## src/rtl/muldiv_unit_if.sv

```systemverilog
// Request/result bundle between the execute stage and the HI/LO multiply/divide unit.
interface muldiv_unit_if #(
    parameter int WIDTH = 32
);
    logic             start;
    logic [1:0]       op;
    logic [WIDTH-1:0] a;
    logic [WIDTH-1:0] b;
    logic             hiwrite;
    logic             lowrite;
    logic [WIDTH-1:0] writedata;
    logic             busy;
    logic             done;
    logic [WIDTH-1:0] hi;
    logic [WIDTH-1:0] lo;

    modport master (
        output start, op, a, b, hiwrite, lowrite, writedata,
        input  busy, done, hi, lo
    );

    modport slave (
        input  start, op, a, b, hiwrite, lowrite, writedata,
        output busy, done, hi, lo
    );
endinterface

```

## src/rtl/muldiv_unit.sv

```systemverilog
// Iterative HI/LO multiply/divide: radix-2 shift-add multiply, restoring divide,
// one bit per clock on magnitudes with a sign fix-up on the way out.
module muldiv_unit #(
    parameter int WIDTH = 32
) (
    input  logic         clk,
    input  logic         rst,
    muldiv_unit_if.slave bus
);
    localparam int CW = $clog2(WIDTH);
    localparam logic [CW-1:0] LAST = CW'(WIDTH - 1);

    localparam logic [1:0] IDLE   = 2'd0;
    localparam logic [1:0] RUN    = 2'd1;
    localparam logic [1:0] FINISH = 2'd2;

    logic [1:0]       state;
    logic [CW-1:0]    cnt;
    logic             is_div;
    logic             neg_res;
    logic             neg_rem;
    logic             div_zero;
    logic [WIDTH-1:0] acc;
    logic [WIDTH-1:0] mq;
    logic [WIDTH-1:0] opb;
    logic [WIDTH-1:0] hi_r;
    logic [WIDTH-1:0] lo_r;
    logic             done_r;

    logic             signed_op;
    logic             a_neg;
    logic             b_neg;
    logic [WIDTH-1:0] abs_a;
    logic [WIDTH-1:0] abs_b;
    logic [WIDTH-1:0] addend;
    logic [WIDTH:0]   madd;
    logic [WIDTH:0]   dshift;
    logic [WIDTH:0]   dsub;
    logic [2*WIDTH-1:0] prod;
    logic [2*WIDTH-1:0] prod_fix;

    always_comb begin
        signed_op = ~bus.op[0];
        a_neg     = signed_op & bus.a[WIDTH-1];
        b_neg     = signed_op & bus.b[WIDTH-1];
        abs_a     = a_neg ? -bus.a : bus.a;
        abs_b     = b_neg ? -bus.b : bus.b;
        addend    = mq[0] ? opb : '0;
        madd      = {1'b0, acc} + {1'b0, addend};
        dshift    = {acc, mq[WIDTH-1]};
        dsub      = dshift - {1'b0, opb};
        prod      = {acc, mq};
        prod_fix  = neg_res ? -prod : prod;
    end

    // mq holds the multiplier (consumed from the LSB) or the dividend (consumed
    // from the MSB while quotient bits enter at the LSB); acc is the upper half.
    always_ff @(posedge clk) begin
        if (rst) begin
            state    <= IDLE;
            cnt      <= '0;
            is_div   <= 1'b0;
            neg_res  <= 1'b0;
            neg_rem  <= 1'b0;
            div_zero <= 1'b0;
            acc      <= '0;
            mq       <= '0;
            opb      <= '0;
            hi_r     <= '0;
            lo_r     <= '0;
            done_r   <= 1'b0;
        end else begin
            done_r <= 1'b0;
            case (state)
                IDLE: begin
                    if (bus.start) begin
                        state    <= RUN;
                        is_div   <= bus.op[1];
                        neg_res  <= a_neg ^ b_neg;
                        neg_rem  <= a_neg;
                        div_zero <= (bus.b == '0);
                        cnt      <= '0;
                        acc      <= '0;
                        if (bus.op[1]) begin
                            mq  <= abs_a;
                            opb <= abs_b;
                        end else begin
                            mq  <= abs_b;
                            opb <= abs_a;
                        end
                    end else begin
                        if (bus.hiwrite) hi_r <= bus.writedata;
                        if (bus.lowrite) lo_r <= bus.writedata;
                    end
                end
                RUN: begin
                    if (is_div) begin
                        if (!dsub[WIDTH]) begin
                            acc <= dsub[WIDTH-1:0];
                            mq  <= {mq[WIDTH-2:0], 1'b1};
                        end else begin
                            acc <= dshift[WIDTH-1:0];
                            mq  <= {mq[WIDTH-2:0], 1'b0};
                        end
                    end else begin
                        acc <= madd[WIDTH:1];
                        mq  <= {madd[0], mq[WIDTH-1:1]};
                    end
                    cnt <= cnt + 1'b1;
                    if (cnt == LAST) state <= FINISH;
                end
                FINISH: begin
                    // Divide by zero leaves the remainder equal to the dividend,
                    // so only the quotient needs overriding.
                    if (is_div) begin
                        hi_r <= neg_rem ? -acc : acc;
                        lo_r <= div_zero ? '1 : (neg_res ? -mq : mq);
                    end else begin
                        {hi_r, lo_r} <= prod_fix;
                    end
                    done_r <= 1'b1;
                    state  <= IDLE;
                end
                default: state <= IDLE;
            endcase
        end
    end

    assign bus.busy = (state != IDLE);
    assign bus.done = done_r;
    assign bus.hi   = hi_r;
    assign bus.lo   = lo_r;
endmodule

```

## src/flat_wrapper.sv

```systemverilog
// flat-port wrapper written by rule: the top's interface ports become plain ports
module muldiv_unit_flat 
#(
    parameter int WIDTH = 32
)
  (clk, rst, bus_start, bus_op, bus_a, bus_b, bus_hiwrite, bus_lowrite, bus_writedata, bus_busy, bus_done, bus_hi, bus_lo);
  muldiv_unit_if #(.WIDTH(WIDTH)) bus_i ();
  input  logic clk;
  input  logic rst;
  input wire logic [$bits(bus_i.start)-1:0] bus_start;
  input wire logic [$bits(bus_i.op)-1:0] bus_op;
  input wire logic [$bits(bus_i.a)-1:0] bus_a;
  input wire logic [$bits(bus_i.b)-1:0] bus_b;
  input wire logic [$bits(bus_i.hiwrite)-1:0] bus_hiwrite;
  input wire logic [$bits(bus_i.lowrite)-1:0] bus_lowrite;
  input wire logic [$bits(bus_i.writedata)-1:0] bus_writedata;
  output wire logic [$bits(bus_i.busy)-1:0] bus_busy;
  output wire logic [$bits(bus_i.done)-1:0] bus_done;
  output wire logic [$bits(bus_i.hi)-1:0] bus_hi;
  output wire logic [$bits(bus_i.lo)-1:0] bus_lo;
  assign bus_i.start = bus_start;
  assign bus_i.op = bus_op;
  assign bus_i.a = bus_a;
  assign bus_i.b = bus_b;
  assign bus_i.hiwrite = bus_hiwrite;
  assign bus_i.lowrite = bus_lowrite;
  assign bus_i.writedata = bus_writedata;
  assign bus_busy = bus_i.busy;
  assign bus_done = bus_i.done;
  assign bus_hi = bus_i.hi;
  assign bus_lo = bus_i.lo;
  muldiv_unit #(.WIDTH(WIDTH)) u_core (.clk(clk), .rst(rst), .bus(bus_i));
endmodule
```

## config.mk

```make
export PLATFORM = asap7
export DESIGN_NAME = muldiv_unit_flat
export DESIGN_NICKNAME = d
export VERILOG_FILES = /design/src/rtl/muldiv_unit_if.sv /design/src/rtl/muldiv_unit.sv /design/src/flat_wrapper.sv
export SDC_FILE = /design/constraint.sdc
export NUM_CORES = 1
export LEC_CHECK = 0
export BUFFER_PORTS_ARGS = -buffer_cell BUFx2_ASAP7_75t_R
export CORE_MARGIN = 1
export CORE_UTILIZATION = 40
export CORNER = TC
export CTS_BUF_LIST = BUFx16f_ASAP7_75t_R
export DETAILED_ROUTE_END_ITERATION = 6
export GPL_TIMING_DRIVEN = 0
export HOLD_SLACK_MARGIN = 12.0
export PLACE_DENSITY_LB_ADDON = 0.25
export SLEW_MARGIN = 20
export SYNTH_ARGS = -nofsm -noshare
export SYNTH_HDL_FRONTEND = slang
export SYNTH_SLANG_ARGS = --single-unit
```

## constraint.sdc

```tcl
# times in ps, capacitances in fF
create_clock -name clk -period 985 [get_ports clk]
set_input_delay 98.5 -clock clk [delete_from_list [all_inputs] [get_ports clk]]
set_output_delay 98.5 -clock clk [all_outputs]
set_load 0.5 [all_outputs]
```

==> qor.yml, run 1 <==
final_cell_mix: "BUFx2 (360), AO21x1 (242), XNOR2x2 (222), INVx1 (200), AND2x2 (178)"
power_leakage_nw: 282
period_share_pct: 79.2
clkTransAtPathRegs_ps: 15
drc: 0
critical_path_class: "flip-flop to flip-flop"
die_w_um: 28.0
mappedNetlistArea_um2: 270
yosysSeqAreaShare_pct: 18.5
dieArea_um2: 784
wire_per_inst_um: 3.20
cp-start-kind: "flip-flop"
vias_per_cell: 8.60
path_buf_inv: 7
rows: 96
antenna-diode-count: 0
cp_cell_sequence: "BUFx2 > BUFx2 > BUFx2 > BUFx2 > BUFx2 > BUFx2 > OR2x2 > FAx1 > INVx1 > AO21x1 > OA33x2 > OA211x2 > OAI22x1 > AOI21x1 > OA211x2 > OA22x2 > XNOR2x2 > AO32x1 > AO21x1"
maxUsedRoutingLayer: "M7"
min_path_type: "flip-flop to flip-flop"
place.gp.congestion: 0.632
wl_m4_um: 1070
syn_to_final_growth_pct: 10.4
synth_cell_types: 39
clock_skew_ps: 16.8
ant_nets: 0
io_pins: 169
clock_path_buffers: 2
drv_cap: 0
rsz0062_at_grt: "false"
arrival_ps: 835
synthesis.nets: 2452
outcome: "complete, no violations"
post_cts.repair.setup_buffers: 0
slowest_delay_ps: 54
cts_tree: "done"
mostFrequentLayoutCell: "BUFx2"
totalWireLength_um: 8930
finalSetupViolations: 0
syn_area_per_cell_um2: 0.115
wl_m2_um: 3470
grt_pass1_wl_um: 12600
grtUsageTotal_pct: 13.1
cpMostUsedCell: "BUFx2"
root_buffer: "BUFx16f"
dr.first_iter.drc_count: 661
synth-seq-cells: 172
fmax_mhz: 1280
cts_resized: 0
ys_warn_count: 1
end_kind: "flip-flop"
dp_slack_ps: 227
routed-wl-m3_um: 4160
hold-worst-slack_ps: 71.9
tightest_slew_ps: 116
synth_cells: 2347
clock_latency_ps: 75
grt_start_max_net_pins: 19
slowest_stage: "BUFx2"
core-area_um2: 673
final_layout_size_suffix_gt1_share_pct: 48.1
cts_buffers: 17
worstPathMaxFanout: 10
hold_viol_final: 0
die_h_um: 28.0
cts.sinks: 172
p_per_area_mw_per_mm2: 2860
grt_pass1_vias: 20400
vias: 24000
grt.overflow.total: 0
cp.required_ps: 1040
dp_hpwl_um: 7230
initial_core_util_pct: 40.2
ir_worst_vdd_v: 0.00190
fin_ws_ps: 205
setup_tns_ps: 0
slew_headroom_pct: 63.8
numPortBuffers: 166
slew_violations: 0
final.min_clock_period_ps: 780
crit_family: "buffers and inverters"
ctsHoldBuffers: 0
cts.htree.levels: 4
layout.nets: 2637
first_pass_iters: 4
[power by group]
part | switching [W] | total [W] | leakage (nW) | internal (W)
Clock | 0.000110 | 0.000247 | 11.5 | 0.000137
Combinational | 0.000184 | 0.000368 | 232 | 0.000185
Sequential | 0.0000118 | 0.000239 | 38.5 | 0.000228
Total | 0.000306 | 0.000855 | 282 | 0.000549
[cells by family (layout without fill, tap and decap cells)]
group,after synthesis,in the layout,share of synthesized area (%)
DFF,172,172,18.5
AOI/OAI and AO/OA,733,733,30.6
adders and majority gates,43,43,2.14
and+or+nand+nor,742,742,24.6
buffers and inverters,394,592,8.46
xor gates and xnor gates,263,263,15.6
[cells in the mapped netlist]
| master | n | area (um^2) |
|---|---|---|
| OA22x2 | 4 | 0.583 |
| AO221x1 | 52 | 7.58 |
| OR4x1 | 13 | 1.33 |
| AOI211x1 | 28 | 4.90 |
| AOI21x1 | 21 | 2.45 |
| OA31x2 | 4 | 0.875 |
| OR3x1 | 88 | 7.70 |
| FAx1 | 2 | 0.408 |
| XNOR2x2 | 222 | 35.6 |
| NOR3x1 | 2 | 0.321 |
| BUFx2 | 194 | 14.1 |
| AO22x1 | 9 | 1.18 |
| OA21x2 | 106 | 10.8 |
| AO31x2 | 4 | 0.933 |
| OR5x1 | 5 | 0.583 |
| NAND3x1 | 4 | 0.642 |
| AND5x1 | 20 | 2.33 |
| NOR2x1 | 112 | 9.80 |
| AOI22x1 | 3 | 0.437 |
| MAJx2 | 41 | 5.38 |
| AO21x1 | 242 | 21.2 |
| OA221x2 | 1 | 0.233 |
| AND4x1 | 26 | 2.65 |
| DFFHQNx1 | 172 | 50.2 |
| AO211x2 | 2 | 0.467 |
| NAND2x1 | 138 | 12.1 |
| XOR2x2 | 41 | 6.58 |
| AO222x2 | 8 | 1.40 |
| OA211x2 | 142 | 16.6 |
| OAI21x1 | 43 | 5.02 |
| AND3x1 | 82 | 7.17 |
| OA222x2 | 5 | 0.875 |
| INVx1 | 200 | 8.75 |
| AOI221x1 | 1 | 0.204 |
| AO32x1 | 46 | 5.37 |
| OR2x2 | 74 | 6.47 |
| OA33x2 | 1 | 0.146 |
| AND2x2 | 178 | 15.6 |
| OAI22x1 | 11 | 1.60 |
[final timing paths]
path / start / slack, ps / cells past startpoint / to
worst min register to register: u_core.cnt[4]$_SDFFE_PP0P_ / 72 / 2 / u_core.cnt[4]$_SDFFE_PP0P_
worst max-delay path: u_core.mq[0]$_SDFFE_PP0P_ / 205 / 19 / u_core.acc[23]$_SDFFE_PP0P_
worst min-delay path: u_core.cnt[4]$_SDFFE_PP0P_ / 72 / 2 / u_core.cnt[4]$_SDFFE_PP0P_
worst max register to register: u_core.mq[0]$_SDFFE_PP0P_ / 205 / 19 / u_core.acc[23]$_SDFFE_PP0P_
[flip-flops by register name, summed over array words and instances, names as in the netlist]
register and flops:
u_core.neg_res 1, u_core.bus.done 1, u_core.acc 32, u_core.mq 32, u_core.bus.lo 32, u_core.neg_rem 1, u_core.cnt 5, u_core.is_div 1
u_core.state 2, u_core.bus.hi 32, u_core.div_zero 1, u_core.opb 32
[through the flow]
stage | power [W] | instance area (um^2) | util [%] | std cells
after detailed placement | 0.000609 | 290 | 43.0 | 2754
after global placement | 0.000607 | 290 | 43.0 | 2754
after global routing | 0.000873 | 298 | 44.3 | 2786
after CTS | 0.000851 | 298 | 44.3 | 2786
final | 0.000855 | 298 | 44.3 | 2786
after floorplan | 0.000541 | 270 | - | 2347
[tightest hold or removal path, stage by stage (launching register included)]
cell	delay, ps
DFFHQNx1	53
OA21x2	22
NOR2x1	10
[layer usage]
metal	GRT usage, %	vias to the layer above
M2	31.6	13200
M4	3.87	202
M5	2.66	2
M3	25.7	1944
M7	0	-
M1	-	8576
M6	0	2
[final cells by class]
type	instances	area (um^2)
fill	3518	375
clock buffer	18	5.77
tap	241	7.03
timing repair buffer	166	12.1
sequential	172	50.2
clock inverter	14	3.12
buffer	194	14.1
multi-input combinational	1781	197
inverter	200	8.75
No activity file was read; power rests on OpenSTA's default activity.
==> run 2, diff against run 1 <==
clock period = 780 ps   (was 985 ps; I/O delays follow)
==> run 2 against run 1 <==
Compared with the run above:
- flip-flop and latch count is the same
- combinational power up 26%
- via count about the same
- critical path type unchanged
- critical endpoint unchanged
==> qor.yml, run 2 (synthesis results as in run 1) <==
min_path_type: "primary input to flip-flop"
cpMostUsedCell: "BUFx2"
io_pins: 169
ir_worst_vdd_v: 0.00240
cts.htree.levels: 4
mostFrequentLayoutCell: "BUFx2"
layout.nets: 2637
outcome: "complete, no violations"
rsz0062_at_grt: "false"
final.min_clock_period_ps: 768
syn_to_final_growth_pct: 10.4
r2r_end: "u_core.acc[23]$_SDFFE_PP0P_"
power_switching_w: 0.000386
vias_per_cell: 8.60
clock_skew_ps: 16.8
grt_pass1_vias: 20400
arrival_ps: 823
clkTransAtPathRegs_ps: 15
dieArea_um2: 784
rows: 96
worstPathMaxFanout: 10
dp.cells: 2754
timing.rr.start: "u_core.mq[0]$_SDFFE_PP0P_"
cp.required_ps: 835
slowest_delay_ps: 54
clkPwrFrac_pct: 28.9
first_pass_iters: 4
final_cell_mix: "BUFx2 (359), AO21x1 (242), XNOR2x2 (222), INVx1 (200), AND2x2 (178)"
die_w_um: 28.0
drv_cap: 0
cp-start-kind: "flip-flop"
internal_power_w: 0.000693
cts.sinks: 172
cp_cell_sequence: "BUFx2 > BUFx2 > BUFx2 > BUFx2 > BUFx2 > BUFx3 > OR2x2 > FAx1 > INVx1 > AO21x1 > OA33x2 > OA211x2 > OAI22x1 > AOI21x1 > OA211x2 > OA22x2 > XNOR2x2 > AO32x1 > AO21x1"
cts_buffers: 17
slew_headroom_pct: 63.8
grt.overflow.total: 0
vias: 24000
holdPathEnd: "u_core.bus.hi[3]$_SDFFE_PP0P_"
instances_no_fill: 2786
cts_tree: "done"
combPwrFrac_pct: 43.1
clock_path_buffers: 2
place.gp.congestion: 0.632
end_kind: "flip-flop"
drc: 0
root_buffer: "BUFx16f"
crit_family: "buffers and inverters"
grt_pass1_wl_um: 12600
ant_nets: 0
worstHoldStart: "bus_writedata[3]"
dp_hpwl_um: 7230
hold_viol_final: 0
dr.first_iter.drc_count: 661
final_layout_size_suffix_gt1_share_pct: 48.1
critical_path_class: "flip-flop to flip-flop"
clock_latency_ps: 75
worstRegToRegCells: 19
hold-worst-slack_ps: 56.0
wire_per_inst_um: 3.20
power_leakage_nw: 282
period_share_pct: 98.5
dp_slack_ps: 21.7
fin_ws_ps: 12.0
hold_depth: 4
netSwitchingFraction_pct: 35.8
fmax_mhz: 1300
slew_violations: 0
p_seq_share_pct: 28.0
totalWireLength_um: 8930
r2r_setup_slack_ps: 12
tightest_slew_ps: 116
numPortBuffers: 166
setup_tns_ps: 0
core-area_um2: 673
grtUsageTotal_pct: 13.1
antenna-diode-count: 0
slowest_stage: "BUFx2"
fillers: 3518
p_per_area_mw_per_mm2: 3620
finalSetupViolations: 0
grt_start_max_net_pins: 19
path_buf_inv: 7
die_h_um: 28.0
initial_core_util_pct: 40.2
==> run 2: cell count changes in the layout (fill, tap and decap cells not counted) <==
| cell | change |
|---|---|
| BUFx2 | -1 |
| BUFx3 | +1 |
==> run 2: per-stage QoR <==
stage	area (um^2)	total power [W]	utilization, %
2_1_floorplan	270	0.000683	-
3_3_place_gp	290	0.000766	43.0
3_5_place_dp	290	0.000768	43.0
4_1_cts	298	0.00108	44.3
5_1_grt	298	0.00110	44.3
6_report	298	0.00108	44.3
==> run 2: worst register-to-register path: stages (launching register included) <==
cell and delay, ps:
DFFHQNx1 48, BUFx2 38, BUFx2 61, BUFx2 52, BUFx2 54, BUFx2 52, BUFx3 47, OR2x2 39
FAx1 29, INVx1 23, AO21x1 25, OA33x2 39, OA211x2 43, OAI22x1 29, AOI21x1 27, OA211x2 42
OA22x2 30, XNOR2x2 27, AO32x1 31, AO21x1 22
==> run 2: worst max path at each step <==
stage	start	end	slack, ps	cells past startpoint
floorplan	u_core.mq[0]$_SDFFE_PP0P_	u_core.acc[29]$_SDFFE_PP0P_	142	19
global placement	u_core.mq[0]$_SDFFE_PP0P_	u_core.acc[23]$_SDFFE_PP0P_	19	19
detailed placement	u_core.mq[0]$_SDFFE_PP0P_	u_core.acc[23]$_SDFFE_PP0P_	22	19
CTS	u_core.mq[0]$_SDFFE_PP0P_	u_core.acc[29]$_SDFFE_PP0P_	16	19
global route	u_core.mq[0]$_SDFFE_PP0P_	u_core.acc[23]$_SDFFE_PP0P_	4	19
finish	u_core.mq[0]$_SDFFE_PP0P_	u_core.acc[23]$_SDFFE_PP0P_	12	19
==> run 2: final cells by class <==
type | instances | area [um^2] | share of cell area (%)
clock buffer | 18 | 5.77 | 1.93
buffer | 194 | 14.2 | 4.74
timing repair buffer | 166 | 12.1 | 4.05
tap | 241 | 7.03 | 2.35
sequential | 172 | 50.2 | 16.8
multi-input combinational | 1781 | 197 | 66.1
clock inverter | 14 | 3.12 | 1.05
inverter | 200 | 8.75 | 2.93
==> run 2: layer usage <==
layer  wire, um  part of all wire (%)  GRT usage [%]  up-vias
M7            3                 0.034              0        -
M6            0                     0              0        2
M5          226                   2.5           2.66        2
M4         1060                    12           3.87      202
M3         4160                    47           25.7     1941
M2         3470                    39           31.6    13200
M1            -                     -              -     8576
==> run 2: power groups by stage <==
stage	logic (W)	registers, W	clock network (W)
after floorplan	0.000376	0.000307	0
after global placement	0.000456	0.000310	0
final	0.000465	0.000302	0.000312
after CTS	0.000460	0.000303	0.000313
after global routing	0.000479	0.000303	0.000320
after detailed placement	0.000458	0.000310	0
==> run 2: timing repair <==
item,in CTS,in global routing
endpoints found under the hold margin,0,0
setup buffers,0,0
endpoints found under the setup margin,0,2
resized for setup,0,1
hold buffers,0,0
==> run 3, diff against run 2 <==
--- a/config.mk
+++ b/config.mk
@@ -8,5 +8,5 @@
 export BUFFER_PORTS_ARGS = -buffer_cell BUFx2_ASAP7_75t_R
 export CORE_MARGIN = 1
-export CORE_UTILIZATION = 40
+export CORE_UTILIZATION = 38
 export CORNER = TC
 export CTS_BUF_LIST = BUFx16f_ASAP7_75t_R
@@ -15,4 +15,5 @@
 export HOLD_SLACK_MARGIN = 12.0
 export PLACE_DENSITY_LB_ADDON = 0.25
+export SETUP_SLACK_MARGIN = 20.0
 export SLEW_MARGIN = 20
 export SYNTH_ARGS = -nofsm -noshare
==> constraint.sdc (replaced) <==
# times in ps, capacitances in fF
create_clock -name clk -period 780 [get_ports clk]
set_input_delay 78 -clock clk [delete_from_list [all_inputs] [get_ports clk]]
set_output_delay 78 -clock clk [all_outputs]
set_load 1 [all_outputs]
==> run 3 against run 2 <==
Compared with the run above:
- register-to-register slack improved by 26 ps
- critical path depth unchanged
- worst hold slack better by 3.2 ps
==> qor.yml, run 3 (synthesis results as in run 1) <==
outcome: "complete, no violations"
r2r_setup_slack_ps: 38
slew_violations: 0
timing.rr.start: "u_core.mq[0]$_SDFFE_PP0P_"
final_area_um2: 297
rsz0062_at_grt: "false"
use_m2_pct: 30.7
totalWireLength_um: 9030
p_per_area_mw_per_mm2: 3560
min_path_type: "primary input to flip-flop"
cts.htree.levels: 4
final.min_clock_period_ps: 742
hold_viol_final: 0
clock_skew_ps: 15.1
final_cell_mix: "BUFx2 (356), AO21x1 (242), XNOR2x2 (222), INVx1 (200), AND2x2 (178)"
vias_per_cell: 8.67
clock_latency_ps: 72
io_pins: 169
rows: 98
power_leakage_nw: 281
holdPathEnd: "u_core.bus.hi[0]$_SDFFE_PP0P_"
cp.required_ps: 835
grt_use_m4_pct: 3.94
setup_tns_ps: 0
mostFrequentLayoutCell: "BUFx2"
cp-start-kind: "flip-flop"
worstPathMaxFanout: 10
root_buffer: "BUFx16f"
clock_path_buffers: 2
r2r_end: "u_core.acc[23]$_SDFFE_PP0P_"
hold_depth: 4
tightest_slew_ps: 114
period_share_pct: 95.2
utilization_pct: 42.2
ant_nets: 0
end_kind: "flip-flop"
cts_tree: "done"
syn_to_final_growth_pct: 9.97
numPortBuffers: 166
grt.overflow.total: 0
critical_path_class: "flip-flop to flip-flop"
antenna-diode-count: 0
vias: 24200
dr.first_iter.drc_count: 718
slew_headroom_pct: 64.5
layout.nets: 2637
clkTransAtPathRegs_ps: 14
grt_pass1_vias: 20400
die_h_um: 28.7
fillers: 3666
arrival_ps: 797
cts.sinks: 172
top_usage_layer: "M2"
core-area_um2: 704
dieArea_um2: 822
grt_pass1_wl_um: 12700
worstRegToRegCells: 19
ir_worst_vdd_v: 0.00305
wire_per_inst_um: 3.23
m3_usage_pct: 25.1
first_pass_iters: 4
place.gp.congestion: 0.641
post_cts.repair.setup_buffers: 0
worstHoldStart: "bus_writedata[0]"
place_area_um2: 290
cts_buffers: 17
die_w_um: 28.7
fmax_mhz: 1350
final_layout_size_suffix_gt1_share_pct: 48.1
initial_core_util_pct: 38.4
drv_cap: 0
ctsHoldBuffers: 0
finalSetupViolations: 0
grt_start_max_net_pins: 17
drc: 0
grtUsageTotal_pct: 12.7
dp_hpwl_um: 7260
run 3: per-stage QoR:
stage | hold WS [ps] | power, W | instances | setup slack (ps)
floorplan | 66.9 | 0.000684 | 2347 | 142
global placement | 70.6 | 0.000768 | 2759 | 9.04
detailed placement | 71.1 | 0.000770 | 2759 | 8.84
CTS | 56.9 | 0.00105 | 2790 | 21.1
global route | 57.0 | 0.00108 | 2790 | 27.5
finish | 59.3 | 0.00106 | 2790 | 37.5
run 3: how the worst max path moves through the flow:
stage                     slack (ps)                 startpoint  depth (start not counted)                          end
after CTS                         21  u_core.mq[0]$_SDFFE_PP0P_                         19  u_core.acc[23]$_SDFFE_PP0P_
after floorplan                  142  u_core.mq[0]$_SDFFE_PP0P_                         19  u_core.acc[29]$_SDFFE_PP0P_
after global placement             9  u_core.mq[0]$_SDFFE_PP0P_                         19  u_core.acc[23]$_SDFFE_PP0P_
after global routing              28  u_core.mq[0]$_SDFFE_PP0P_                         19  u_core.acc[23]$_SDFFE_PP0P_
after detailed placement           9  u_core.mq[0]$_SDFFE_PP0P_                         19  u_core.acc[23]$_SDFFE_PP0P_
final                             38  u_core.mq[0]$_SDFFE_PP0P_                         19  u_core.acc[23]$_SDFFE_PP0P_
run 3: area by class of cell:
class,count,area [um^2],share of cell area (%)
buffer,194,14.2,4.77
clock buffer,17,5.45,1.83
clock inverter,14,2.17,0.730
inverter,200,8.75,2.94
multi-input combinational,1781,197,66.4
sequential,172,50.2,16.9
tap,246,7.17,2.41
timing repair buffer,166,12.1,4.07
run 3: where the power goes:
part / internal [W] / switching, W
sequential: 0.000288 / 0.0000148
combinational: 0.000233 / 0.000235
clock: 0.000159 / 0.000129
run 3: metal layers:
metal,vias to the layer above,wire [um]
M7,-,8
M6,4,0
M5,6,160
M4,211,1180
M3,2050,4220
M2,13400,3450
M1,8575,-
run 3: critical path, cell delays in order (launching register included):
cell and delay, ps:
DFFHQNx1 47, BUFx2 40, BUFx3 45, BUFx2 47
BUFx3 43, BUFx3 39, BUFx3 41, OR2x2 35
FAx1 30, INVx1 23, OA21x2 29, OR3x1 34
OA211x2 45, OAI22x1 30, AOI21x1 26, OA211x2 42
OA22x2 30, XNOR2x2 27, AO32x1 31, AO21x1 22
run 3: timing repair:
action                     CTS  global route
pin swaps                    0             0
resized for setup            1             3
setup endpoints to repair    2             5
hold endpoints to repair     0             0
